`config.mk`:
```
export PLATFORM = ihp-sg13g2
export DESIGN_NAME = bottle_tally_flat
export DESIGN_NICKNAME = d
export VERILOG_FILES = /design/src/rtl/bottle_tally_if.sv /design/src/rtl/bottle_tally.sv /design/src/flat_wrapper.sv
export SDC_FILE = /design/constraint.sdc
export NUM_CORES = 1
export LEC_CHECK = 0
export BUFFER_PORTS_ARGS = -buffer_cell sg13g2_buf_2
export CAP_MARGIN = 30
export CELL_PAD_IN_SITES_DETAIL_PLACEMENT = 0
export CELL_PAD_IN_SITES_GLOBAL_PLACEMENT = 1
export CORE_UTILIZATION = 39
export DETAILED_ROUTE_END_ITERATION = 7
export PLACE_DENSITY_LB_ADDON = 0.1
export SYNTH_ARGS = -nofsm -noshare
export SYNTH_HDL_FRONTEND = slang
export SYNTH_SLANG_ARGS = --single-unit
```
`constraint.sdc`:
```
create_clock -name CLK -period 1.3 [get_ports CLK]
set_clock_uncertainty 0.05 [all_clocks]
set_input_delay 0.26 -clock CLK [delete_from_list [all_inputs] [get_ports CLK]]
set_output_delay 0.26 -clock CLK [all_outputs]
set_load 0.05 [all_outputs]
```
`src/rtl/bottle_tally_if.sv`:
```
// Bundle of the bottle_tally control, target and status signals.
// Master side drives run/clear/pulse/target and observes tally and flags.
// Slave side is the counter itself; no handshake, every signal is level or single-cycle.
interface bottle_tally_if #(
    parameter int DIGITS = 2
);
    logic                  isWork;
    logic                  clr;
    logic                  bot_done;
    logic [4*DIGITS-1:0]   bot_max;
    logic [4*DIGITS-1:0]   bot_seq;
    logic                  allFull;
    logic                  full_pulse;
    logic                  extra;
    logic                  bad_max;

    modport master (
        output isWork, clr, bot_done, bot_max,
        input  bot_seq, allFull, full_pulse, extra, bad_max
    );

    modport slave (
        input  isWork, clr, bot_done, bot_max,
        output bot_seq, allFull, full_pulse, extra, bad_max
    );
endinterface

```
`src/rtl/bottle_tally.sv`:
```
// BCD bottle-fill tally with target compare, full flag/event, over-fill and bad-target reporting.
// Latency: bot_done at edge N updates bot_seq, allFull and full_pulse at edge N; bad_max lags bot_max by one cycle.
// No backpressure: pulses arriving while paused/idle are dropped, pulses while full only raise extra.
module bottle_tally #(
    parameter int DIGITS = 2
) (
    input  logic           CLK,
    input  logic           RST_N,
    bottle_tally_if.slave  bus
);
    localparam int W = 4 * DIGITS;

    typedef enum logic [1:0] {
        S_IDLE  = 2'd0,
        S_COUNT = 2'd1,
        S_FULL  = 2'd2
    } state_t;

    state_t         state_q, state_d;
    logic [W-1:0]   seq_q, seq_d;
    logic [W-1:0]   seq_inc;
    logic           full_pulse_q, full_pulse_d;
    logic           extra_q, extra_d;
    logic           bad_max_q;
    logic           tmax_ok;
    logic           run_ok;
    logic           reached;

    // BCD +1 with ripple carry; 9 rolls to 0 and carries into the next digit.
    function automatic logic [W-1:0] bcd_inc(input logic [W-1:0] v);
        logic [W-1:0] r;
        logic         carry;
        r     = v;
        carry = 1'b1;
        for (int i = 0; i < DIGITS; i++) begin
            if (carry) begin
                if (v[4*i +: 4] == 4'd9) begin
                    r[4*i +: 4] = 4'd0;
                end else begin
                    r[4*i +: 4] = v[4*i +: 4] + 4'd1;
                    carry       = 1'b0;
                end
            end
        end
        return r;
    endfunction

    // Target is usable only when every digit is decimal and the value is non-zero.
    always_comb begin
        tmax_ok = (bus.bot_max != '0);
        for (int i = 0; i < DIGITS; i++) begin
            if (bus.bot_max[4*i +: 4] > 4'd9) begin
                tmax_ok = 1'b0;
            end
        end
    end

    // Packed BCD compares like binary once both operands hold valid digits.
    assign run_ok  = bus.isWork && tmax_ok;
    assign reached = (seq_q >= bus.bot_max);
    assign seq_inc = bcd_inc(seq_q);

    // Next-state, tally update and one-cycle event generation.
    always_comb begin
        state_d      = state_q;
        seq_d        = seq_q;
        full_pulse_d = 1'b0;
        extra_d      = 1'b0;
        if (bus.clr) begin
            seq_d   = '0;
            state_d = run_ok ? S_COUNT : S_IDLE;
        end else if (!run_ok) begin
            state_d = S_IDLE;
        end else begin
            unique case (state_q)
                S_IDLE: begin
                    state_d = reached ? S_FULL : S_COUNT;
                end
                S_COUNT: begin
                    if (reached) begin
                        // Target was lowered below the tally: keep the count, declare full.
                        state_d      = S_FULL;
                        full_pulse_d = 1'b1;
                    end else if (bus.bot_done) begin
                        seq_d = seq_inc;
                        if (seq_inc == bus.bot_max) begin
                            state_d      = S_FULL;
                            full_pulse_d = 1'b1;
                        end
                    end
                end
                S_FULL: begin
                    extra_d = bus.bot_done;
                end
                default: begin
                    state_d = S_IDLE;
                end
            endcase
        end
    end

    // State, tally and output registers.
    always_ff @(posedge CLK or negedge RST_N) begin
        if (!RST_N) begin
            state_q      <= S_IDLE;
            seq_q        <= '0;
            full_pulse_q <= 1'b0;
            extra_q      <= 1'b0;
            bad_max_q    <= 1'b0;
        end else begin
            state_q      <= state_d;
            seq_q        <= seq_d;
            full_pulse_q <= full_pulse_d;
            extra_q      <= extra_d;
            bad_max_q    <= !tmax_ok;
        end
    end

    assign bus.bot_seq    = seq_q;
    assign bus.allFull    = (state_q == S_FULL);
    assign bus.full_pulse = full_pulse_q;
    assign bus.extra      = extra_q;
    assign bus.bad_max    = bad_max_q;
endmodule

```
`src/flat_wrapper.sv`:
```
// flat-port wrapper written by rule: the top's interface ports become plain ports
module bottle_tally_flat 
#(
    parameter int DIGITS = 2
)
  (CLK, RST_N, bus_isWork, bus_clr, bus_bot_done, bus_bot_max, bus_bot_seq, bus_allFull, bus_full_pulse, bus_extra, bus_bad_max);
  bottle_tally_if #(.DIGITS(DIGITS)) bus_i ();
  input  logic CLK;
  input  logic RST_N;
  input wire logic [$bits(bus_i.isWork)-1:0] bus_isWork;
  input wire logic [$bits(bus_i.clr)-1:0] bus_clr;
  input wire logic [$bits(bus_i.bot_done)-1:0] bus_bot_done;
  input wire logic [$bits(bus_i.bot_max)-1:0] bus_bot_max;
  output wire logic [$bits(bus_i.bot_seq)-1:0] bus_bot_seq;
  output wire logic [$bits(bus_i.allFull)-1:0] bus_allFull;
  output wire logic [$bits(bus_i.full_pulse)-1:0] bus_full_pulse;
  output wire logic [$bits(bus_i.extra)-1:0] bus_extra;
  output wire logic [$bits(bus_i.bad_max)-1:0] bus_bad_max;
  assign bus_i.isWork = bus_isWork;
  assign bus_i.clr = bus_clr;
  assign bus_i.bot_done = bus_bot_done;
  assign bus_i.bot_max = bus_bot_max;
  assign bus_bot_seq = bus_i.bot_seq;
  assign bus_allFull = bus_i.allFull;
  assign bus_full_pulse = bus_i.full_pulse;
  assign bus_extra = bus_i.extra;
  assign bus_bad_max = bus_i.bad_max;
  bottle_tally #(.DIGITS(DIGITS)) u_core (.CLK(CLK), .RST_N(RST_N), .bus(bus_i));
endmodule
```
; Yosys cells after proc, flatten, opt, wreduce, memory -nomap -nowiden
; Index checks and enable logic that the tools add are counted.
[word_totals]
reg_bits = 13
wordCells = 56
output_inout_bits = 12
[op_classes]
mux = 28
reduce_logical = 9
addsub = 2
n_lt_le_gt_ge = 3
eq_ne = 9
[ops]
columns = op, count
row1 = two-way mux 8 bit, 5
row2 = two-way mux 1 bit, 13
row3 = two-way mux 2 bit, 6
row4 = two-way mux 4 bit, 3
row5 = "!= test 5 bit, second input constant", 2
row6 = "adder 4 x 1 -> 4 bit, second input constant", 2
row7 = "equality test 4 bit, second input constant", 2
row8 = equality test 8 bit, 1
row9 = >= comparator 8 bit, 1
row10 = "greater-than comparator 4 bit, second input constant", 2
row11 = nonzero test 8 bit, 1
row12 = one-hot mux 2 bit (3 select lines), 1
row13 = nonzero test 2 bit, 3
row14 = AND reduction 4 bit, 1
row15 = "!= test 3 bit, second input constant", 1
row16 = AND reduction 3 bit, 1
row17 = "equality test 2 x 1 -> 1 bit, second input constant", 1
row18 = "equality test 2 bit, second input constant", 1
row19 = logical NOT 2 bit, 1
row20 = "!= test 2 bit, second input constant", 1
row21 = logical AND 1 bit, 1
row22 = logical NOT 1 bit, 1

; Depth between registers and ports, before layout
; Gate-level depths: netlist (run 1).
[logic_depth]
word_depth = 10
depth_mapped = 8
depth_no_buf = 6

; Worst setup path after synthesis (run 1)
; No wires, ideal clock.
[synth_path]
kind = register to register
start = register u_core.seq_q[2], in the netlist u_core.bus.bot_seq[2]
end = register u_core.seq_q[4], in the netlist u_core.bus.bot_seq[4]
required_time_ns = 1.128
path_buffers = 1
path_slack_ns = -0.222
stages_incl_launch_ff = 8
arrival_time_ns = 1.350
cell_sequence = dfrbpq_1 > xor2_1 > a221oi_1 > a221oi_1 > o21ai_1 > buf_4 > nor4_2 > mux2_1
[synth_between]
elab_chain_cells = 8
word_cells_on_any_way = 11
[synth_lines]
columns = element, line_no
row1 = from (decl), bottle_tally.sv:20  ; logic [W-1:0] seq_q, seq_d;
row2 = from (signal assigned), bottle_tally.sv:112  ; seq_q <= seq_d;
row3 = equality test 4 bit, bottle_tally.sv:37  ; if (v[4*i +: 4] == 4'd9) begin
row4 = two-way mux 1 bit, bottle_tally.sv:37
row5 = two-way mux 4 bit, bottle_tally.sv:36  ; if (carry) begin
row6 = two-way mux 8 bit, bottle_tally.sv:84  ; end else if (bus.bot_done) begin
row7 = two-way mux 8 bit, bottle_tally.sv:80  ; if (reached) begin
row8 = two-way mux 8 bit, bottle_tally.sv:75  ; unique case (state_q)
row9 = two-way mux 8 bit, bottle_tally.sv:72  ; end else if (!run_ok) begin
row10 = two-way mux 8 bit, bottle_tally.sv:69  ; if (bus.clr) begin
; Several ways; a longest one is shown, not always the timed one. The select of a mux whose other input is x is not followed.
; A chain may end at the register's enable or synchronous reset.

; Worst setup path after layout (run 1)
[layout_path]
start = register u_core.seq_q[2], in the netlist u_core.bus.bot_seq[2]
end = register u_core.state_q[0]
[layout_between]
elab_chain_cells = 6
word_cells_on_any_way = 15
[layout_lines]
columns = element, line_no
row1 = "parallel branches: the longest is 6 deep, another holds adder 4 x 1 -> 4 bit", --
row2 = to (signal assigned), bottle_tally.sv:111  ; state_q <= state_d;
row3 = to (decl), bottle_tally.sv:19  ; state_t state_q, state_d;
; Parallel ways; which one is timed is not known.

==> metrics.txt, run 1 <==
status=finished with violations; failing checks=negative setup slack; fmax=759 MHz; Synth area leaders=dfrbpq_1 31%, o21ai_1 6.7%, a21oi_1 4.9%; root buf cell=buf_4; TritonCTS clock tree=built; hold buffers post-CTS=0; critical path fanouts, max=6; simple-gate share of the synthesized area=0.348; Syn-to-layout area delta=32.9%; Core Rows=18; Leak Pwr=146 nW; via count=1287; Post-Syn Area per Cell=13.8 µm²; Critical Path RT=1.32 ns; Initial Util=0.417; Comb pwr share=0.130; Syn Inst Count=147; max-fanout violation count=0; Final nets=244; Main synth FF type=dfrbpq_1; antenna violations before repair=0; Synth cell types=33; layout cell share with drive strength beyond 1=0.239; DRC Markers=0; Max-cap violations=0; relative slew slack=0.910; kind of critical path=reg -> reg; xor and xnor fraction of the mapped netlist area=0.0500; worst path arrival time=1.33 ns; Worst Reg2Reg Path Length in Cells=8; startpoint type of the worst setup path=flop; Final Power=0.829 mW; Net Sw Power=0.148 mW; switching part of the total=0.178; Core ar.=4870 µm²; most frequent cell after synthesis=o21ai_1; Die W=107 µm; pins over their slew limit=0; Crit. End Element=flop; vias in the first global route=1290; die height=107 µm; part of the power in the clock network=0.207; post-synthesis mux area share=0.0268; # Taps=0; I/O Buffers=24; Starting DRT DRC Count=38; DP HPWL=3860 µm; H-tree lvl count=1; final setup fails=4; Least-Margin Pin Slew=0.227 ns; post-synthesis compound-gate area fraction=0.183; global placer's final weighted congestion=0.490; final hold slack=0.210 ns; Final Cycle Share=1.01; Clock Pin Slew Worst Setup and Hold Paths=0.05 ns; largest family of logic cells by synthesized area=simple AND/OR/NAND/NOR gates; Synthesized Nets=160; Num CTS Buffers=3; final wirelength=4720 µm; drt wl/cell=20.5 µm; ANT cells=0; clock latency at the later pin of the worst-skew pair=0.18 ns; worst setup margin=-0.0180 ns; VDD IR max=1.01 mV; Synth top area share=0.314; DR pass1 iterations=4; Cell Area, Synth=2030 µm²; antenna-violating nets left=0; Overflow after GRT=0; Seq pwr share=0.663; part of the Yosys area used for sequential elements=0.314; Worst Hold Depth=2; Yosys top cell by area=dfrbpq_1; post-synthesis sequential element count=13; Pint=0.682 mW; Commonest cells post-synth=15 x o21ai_1, 13 x dfrbpq_1, 12 x nor2_1; RSZ-0062 raised after global routing=yes; GR Util All Layers=0.0589; pwr dens=307 nW/µm²; worst hold path type=in -> reg; first-pass GRT wire length=7420 µm; total I/O pin count=25; Vias per Instance=5.60; clock buffer depth=2; largest net degree at the start of global routing=9; min cycle time layout=1.32 ns; Hold Vio Cnt, Final=0; Ys Warns=1; die area=11500 µm²; CTS sink cnt=13
==> worst paths after layout <==
path / end / slack [ns] / start
setup / recovery: u_core.state_q[0]$_DFFE_PN0P_ / -0.02 / u_core.bus.bot_seq[2]$_DFFE_PN0P_
hold / removal: u_core.bus.extra$_DFF_PN0_ / 0.21 / bus_bot_done
setup reg to reg: u_core.state_q[0]$_DFFE_PN0P_ / -0.02 / u_core.bus.bot_seq[2]$_DFFE_PN0P_
hold reg to reg: u_core.bus.bot_seq[5]$_DFFE_PN0P_ / 0.31 / u_core.bus.bot_seq[5]$_DFFE_PN0P_
max in group asynchronous: u_core.state_q[0]$_DFFE_PN0P_ / 0.65 / RST_N
min in group asynchronous: u_core.bus.bot_seq[6]$_DFFE_PN0P_ / 0.26 / RST_N
==> power by group through the flow <==
stage	combinational [mW]	clock [mW]	sequential, mW
4_1_cts	0.106	0.175	0.550
3_3_place_gp	0.101	0	0.557
5_1_grt	0.119	0.190	0.550
3_5_place_dp	0.104	0	0.557
6_report	0.108	0.172	0.550
2_1_floorplan	0.0488	0	0.562
==> per-layer routing <==
layer,vias to the layer above,wire (µm),track usage
Metal5,-,0,0
Metal4,0,80,0
Metal3,13,2150,0.0938
Metal2,575,2490,0.148
Metal1,699,-,-
==> state kept, by name (all words and copies together) (netlist names) <==
register and flops:
u_core.bus.bot_seq 8, u_core.state_q 2, u_core.bus.bad_max 1, u_core.bus.extra 1, u_core.bus.full_pulse 1
==> layout make-up <==
type                    count  area, µm²
repair buffers             85        680
multi-input cells         119       1260
clock buffers               3       43.5
fillers                   303       2170
flip-flops and latches     13        650
clock inverters             1       5.44
inverters                   9       54.4
==> cell usage in the layout (no fill, tap or decap), types with 3 or more instances in the layout <==
cell type and instances:
nand4_1 6, xnor2_1 3, buf_1 53, nand3_1 4, nor2b_1 9, nor4_1 5
o21ai_1 15, dfrbpq_1 6, a21oi_1 9, mux2_1 3, a21o_1 5, xor2_1 4
nor3_1 3, nand2_1 9, buf_4 4, inv_1 9, nand2b_1 4, buf_2 31
dfrbpq_2 7, nor2_1 11, a22oi_1 4
==> worst max-delay path: stages, from the launching register on <==
cell      delay (ns)
dfrbpq_2        0.21
buf_4           0.09
nor2b_2         0.09
a21o_1          0.11
a22oi_1         0.11
xor2_1          0.17
nand4_1         0.16
buf_2           0.12
a21o_1          0.10
==> cell families (layout without fill, tap and decap cells) <==
logic type	after synthesis	count (layout)
simple gates	72	72
mux	3	3
xor+xnor	7	7
compound gates	37	37
flops	13	13
buf+inv	15	98
==> through the flow <==
step | cell area [µm²] | TNS, ns | cells | utilization | worst slack [ns]
after floorplan | 2050 | -0.0561 | 147 | - | -0.0518
after global placement | 2590 | -1.11 | 222 | 0.531 | -0.143
after detailed placement | 2590 | -1.41 | 222 | 0.531 | -0.194
after CTS | 2650 | -0.133 | 228 | 0.545 | -0.0277
after global routing | 2700 | -0.939 | 230 | 0.554 | -0.146
final | 2700 | -0.0463 | 230 | 0.554 | -0.0180
==> timing repair <==
item                                    4_1_cts  5_1_grt
pin swaps                                     5       13
gates cloned                                  0        0
gates resized for setup                       1        7
setup buffers                                 2        2
endpoints found under the setup margin        7       11
(Power assumes the default switching activity.)
==> run 2: changes to the inputs <==
CORE_UTILIZATION = 40   (was 39)
CTS_BUF_LIST = sg13g2_buf_2 sg13g2_buf_4 sg13g2_buf_8   (was default)
TNS_END_PERCENT = 5   (was default)
==> run 2 against run 1 <==
The flow still finishes with violations (negative setup slack); core utilization down 1.7 points; setup slack better by 0.0097 ns; sequential power about the same; routed wire length down 7.6%; sequential share of layout area up 0.94 points.
==> metrics.txt, run 2 (synthesis gave the netlist of run 1 again) <==
die height=106 µm; Final Cycle Share=1.01; Overflow after GRT=0; Starting DRT DRC Count=26; Die W=106 µm; Crit. End Element=flop; Max-cap violations=0; VDD IR max=1.32 mV; final wirelength=4370 µm; antenna violations before repair=0; WL Metal4=34 µm; most frequent cells in the layout=42 x buf_1, 30 x buf_2, 15 x o21ai_1; fill cell count=301; commonest non-fill, non-tap cell in the layout=buf_1; cell area after layout=2580 µm²; worst setup margin=-0.00830 ns; Core ar.=4800 µm²; total I/O pin count=25; Metal2 wire length=2320 µm; clock latency at the later pin of the worst-skew pair=0.17 ns; hold buffers post-CTS=0; DP HPWL=3740 µm; final setup fails=1; status=finished with violations; kind of critical path=reg -> reg; GR Util All Layers=0.0561; Reg2Reg Setup Slack=-0.008 ns; DRC Markers=0; Hold Vio Cnt, Final=0; pins over their slew limit=0; max FFs per register=8; relative slew slack=0.922; ANT cells=0; via count=1196; min cycle time layout=1.31 ns; # Taps=0; worst hold path type=in -> reg; layout cell share with drive strength beyond 1=0.221; Initial Util=0.423; first-pass GRT wire length=7120 µm; vias in the first global route=1189; Placed Instance Area=2480 µm²; Critical Path RT=1.31 ns; Least-Margin Pin Slew=0.195 ns; Vias per Instance=5.51; die area=11300 µm²; drt wl/cell=20.1 µm; Clock Pin Slew Worst Setup and Hold Paths=0.05 ns; global placer's final weighted congestion=0.503; antenna-violating nets left=0; Core Rows=18; RSZ-0062 raised after global routing=yes; DR pass1 iterations=4; largest net degree at the start of global routing=9; fmax=764 MHz; worst path arrival time=1.32 ns; Syn-to-layout area delta=27.2%; startpoint type of the worst setup path=flop; Leak Pwr=147 nW; pwr dens=318 nW/µm²; root buf cell=buf_4; TritonCTS clock tree=built; H-tree lvl count=1; Core Util, Final=0.538; Final nets=231; I/O Buffers=24; CTS sink cnt=13; DR WL Metal3=2020 µm; max-fanout violation count=0; failing checks=negative setup slack; critical path fanouts, max=5; Num CTS Buffers=3; clock buffer depth=2
==> run 2: worst paths after layout <==
check / from / to / cells past startpoint
min: bus_bot_done / u_core.bus.extra$_DFF_PN0_ / 2
max in group asynchronous: RST_N / u_core.bus.bot_seq[1]$_DFFE_PN0P_ / 2
max reg2reg: u_core.bus.bot_seq[2]$_DFFE_PN0P_ / u_core.bus.bot_seq[4]$_DFFE_PN0P_ / 7
max: u_core.bus.bot_seq[2]$_DFFE_PN0P_ / u_core.bus.bot_seq[4]$_DFFE_PN0P_ / 7
min reg2reg: u_core.bus.bot_seq[5]$_DFFE_PN0P_ / u_core.bus.bot_seq[5]$_DFFE_PN0P_ / 2
min in group asynchronous: RST_N / u_core.bus.bot_seq[6]$_DFFE_PN0P_ / 1
==> run 2: critical path: stages (launching register included) <==
cell and delay, ns:
dfrbpq_2 0.22, xor2_1 0.13, a221oi_1 0.06, a221oi_1 0.19, o21ai_1 0.13, buf_1 0.10, nor4_2 0.14, mux2_1 0.18
==> run 2: stage by stage <==
step                power, mW  hold slack (ns)  setup TNS (ns)  std cells  worst slack [ns]
floorplan               0.610            0.295          -0.165        147           -0.0523
detailed placement      0.658            0.303           -1.21        209            -0.201
CTS                     0.825            0.211         -0.0377        216           -0.0189
global placement        0.656            0.296          -0.841        209            -0.140
global route            0.850            0.207          -0.641        217            -0.124
finish                  0.821            0.208        -0.00830        217          -0.00830
==> run 2: power by group <==
part / switching (mW) / total, mW / internal [mW]
clock network: 0.0804 / 0.168 / 0.0873
logic: 0.0589 / 0.104 / 0.0451
registers: 0.00287 / 0.550 / 0.547
==> run 2: layout make-up <==
cell class,instances,area [µm²],area share
inverter,9,54.4,0.0211
clock buffer,3,43.5,0.0169
timing repair buffer,72,577,0.223
clock inverter,1,5.44,0.00211
multi-input combinational,119,1260,0.486
sequential,13,646,0.250
==> run 2: repair_timing <==
item                                    4_1_cts  5_1_grt
endpoints found under the setup margin        5       11
setup buffers                                 3        1
gates resized for setup                       1        2
pin swaps                                     6        5
==> run 2: metal layers <==
layer | part of all wire | global-route usage | vias to the layer above
Metal1 | - | - | 674
Metal5 | 0 | 0 | -
Metal4 | 0.0078 | 0 | 0
Metal3 | 0.46 | 0.0894 | 15
Metal2 | 0.53 | 0.141 | 507
==> run 3: changes to the inputs <==
--- a/constraint.sdc
+++ b/constraint.sdc
@@ -4,2 +4,2 @@
 set_output_delay 0.26 -clock CLK [all_outputs]
-set_load 0.05 [all_outputs]
+set_load 0.01 [all_outputs]
==> run 3 against run 2 <==
The run now ends clean; final cell count increased by 1.4%; setup slack better by 0.019 ns; critical path depth stayed put; largest cell class unchanged; critical endpoint is now u_core.bus.bot_seq[6]$_DFFE_PN0P_; sequential cell count is the same; global-route usage up 0.24 points.
==> metrics.txt, run 3 (synthesis gave the netlist of run 1 again) <==
status=completed; final std cells w/o fill=220; root buf cell=buf_4; Syn-to-layout area delta=29.7%; commonest non-fill, non-tap cell in the layout=buf_1; die height=106 µm; pins over their slew limit=0; DRC Markers=0; final setup fails=0; first-pass GRT wire length=7420 µm; CTS sink cnt=13; worst stage delay on the critical path=0.22 ns; register area=646 µm²; startpoint type of the worst setup path=flop; min cycle time layout=1.29 ns; Placed Cells=212; TritonCTS clock tree=built; Crit Reg-Reg Startpoint=u_core.bus.bot_seq[2]$_DFFE_PN0P_; via count=1231; Reg2Reg Setup Slack=0.01 ns; RSZ-0062 raised after global routing=yes; vias in the first global route=1295; final wirelength=4450 µm; H-tree lvl count=1; Worst Hold Depth=2; Max-cap violations=0; DP HPWL=3770 µm; Crit. End Element=flop; Final Cycle Share=0.991; global placer's final weighted congestion=0.502; max FFs per register=8; cell area after layout=2630 µm²; antenna-violating nets left=0; Hold Vio Cnt, Final=0; switching part of the total=0.165; worst path arrival time=1.30 ns; VDD IR max=1.43 mV; RR Endpoint=u_core.bus.bot_seq[6]$_DFFE_PN0P_; Net Sw Power=0.134 mW; Seq pwr share=0.676; Final Power=0.814 mW; Final nets=234; final hold slack=0.210 ns; fmax=776 MHz; antenna violations before repair=0; Num CTS Buffers=3; clock buffer depth=2; Worst Reg2Reg Path Length in Cells=7; Critical Path RT=1.31 ns; Placed Instance Area=2490 µm²; DR pass1 iterations=4; clock latency at the later pin of the worst-skew pair=0.17 ns; kind of critical path=reg -> reg; largest net degree at the start of global routing=9; Leak Pwr=141 nW; Vias per Instance=5.60; part of the power in the clock network=0.202; hold path start=bus_bot_done; multi-input combinational cell area=1280 µm²; critical path fanouts, max=4; Core Rows=18; Core ar.=4800 µm²; I/O Buffers=24; drt wl/cell=20.2 µm; pwr dens=309 nW/µm²; fill cell count=316; hold buffers post-CTS=0; die area=11300 µm²; Starting DRT DRC Count=45; # Taps=0; GR Util All Layers=0.0585; most frequent CP cell=a221oi_1; Clock Pin Slew Worst Setup and Hold Paths=0.04 ns; layout cell share with drive strength beyond 1=0.245; Least-Margin Pin Slew=0.210 ns; max-fanout violation count=0; relative slew slack=0.916; total I/O pin count=25; Crit-path slowest cell=dfrbpq_2; Initial Util=0.423; Overflow after GRT=0; Comb pwr share=0.122; ANT cells=0; Pint=0.680 mW; worst hold path type=in -> reg; worst path cell trace=xor2_1 -> a221oi_1 -> a221oi_1 -> o21ai_1 -> buf_2 -> nor3_2 -> mux2_1; Hold Path Sink=u_core.bus.extra$_DFF_PN0_; most frequent cells in the layout=44 x buf_1, 30 x buf_2, 15 x o21ai_1; Die W=106 µm; setup tns final=0 ns
-- run 3: stage by stage --
stage / util / setup slack [ns]
finish: 0.548 / 0.0111
global route: 0.548 / -0.0892
CTS: 0.536 / -0.00409
detailed placement: 0.519 / -0.156
global placement: 0.519 / -0.150
floorplan: - / -0.000426
-- run 3: repair_timing --
action | in CTS | in global routing
gates resized for setup | 4 | 12
hold endpoints to repair | 0 | 0
endpoints found under the setup margin | 6 | 11
pin swaps | 7 | 9
setup buffers | 3 | 1
-- run 3: worst max-delay path by stage --
stage,slack (ns),endpoint,startpoint
after floorplan,-0.0004,u_core.bus.bot_seq[2]$_DFFE_PN0P_,bus_bot_max[7]
after global placement,-0.15,u_core.state_q[0]$_DFFE_PN0P_,bus_bot_max[2]
after detailed placement,-0.16,u_core.bus.bot_seq[6]$_DFFE_PN0P_,bus_bot_max[0]
after CTS,-0.004,u_core.bus.bot_seq[6]$_DFFE_PN0P_,u_core.bus.bot_seq[2]$_DFFE_PN0P_
after global routing,-0.09,u_core.bus.bot_seq[6]$_DFFE_PN0P_,u_core.bus.bot_seq[2]$_DFFE_PN0P_
final,0.01,u_core.bus.bot_seq[6]$_DFFE_PN0P_,u_core.bus.bot_seq[2]$_DFFE_PN0P_
-- run 3: final cells by class --
| type | count | share of cell area |
|---|---|---|
| Clock buffer | 3 | 0.0165 |
| Clock inverter | 1 | 0.00207 |
| Multi-Input combinational cell | 119 | 0.484 |
| Inverter | 9 | 0.0214 |
| Sequential cell | 13 | 0.245 |
| Timing Repair Buffer | 75 | 0.230 |
-- run 3: layer usage --
metal | vias to the layer above | wire length (µm) | GRT usage
Metal2 | 536 | 2340 | 0.142
Metal1 | 680 | - | -
Metal4 | 0 | 69 | 0.00305
Metal5 | - | 0 | 0
Metal3 | 15 | 2040 | 0.0946
-- run 3: power groups by stage --
stage / combinational, mW / sequential, mW / clock [mW]
after global placement: 0.0949 / 0.556 / 0
after floorplan: 0.0481 / 0.556 / 0
final: 0.0996 / 0.550 / 0.164
after global routing: 0.111 / 0.549 / 0.190
after detailed placement: 0.0966 / 0.556 / 0
after CTS: 0.0981 / 0.549 / 0.173
-- run 3: worst max-delay path, delay by kind of cell (launching register included) --
kind	cells	cell delay [ns]
xor+xnor	1	0.13
mux	1	0.18
buf+inv	1	0.12
simple gates	1	0.09
compound gates	3	0.39
flops	1	0.22
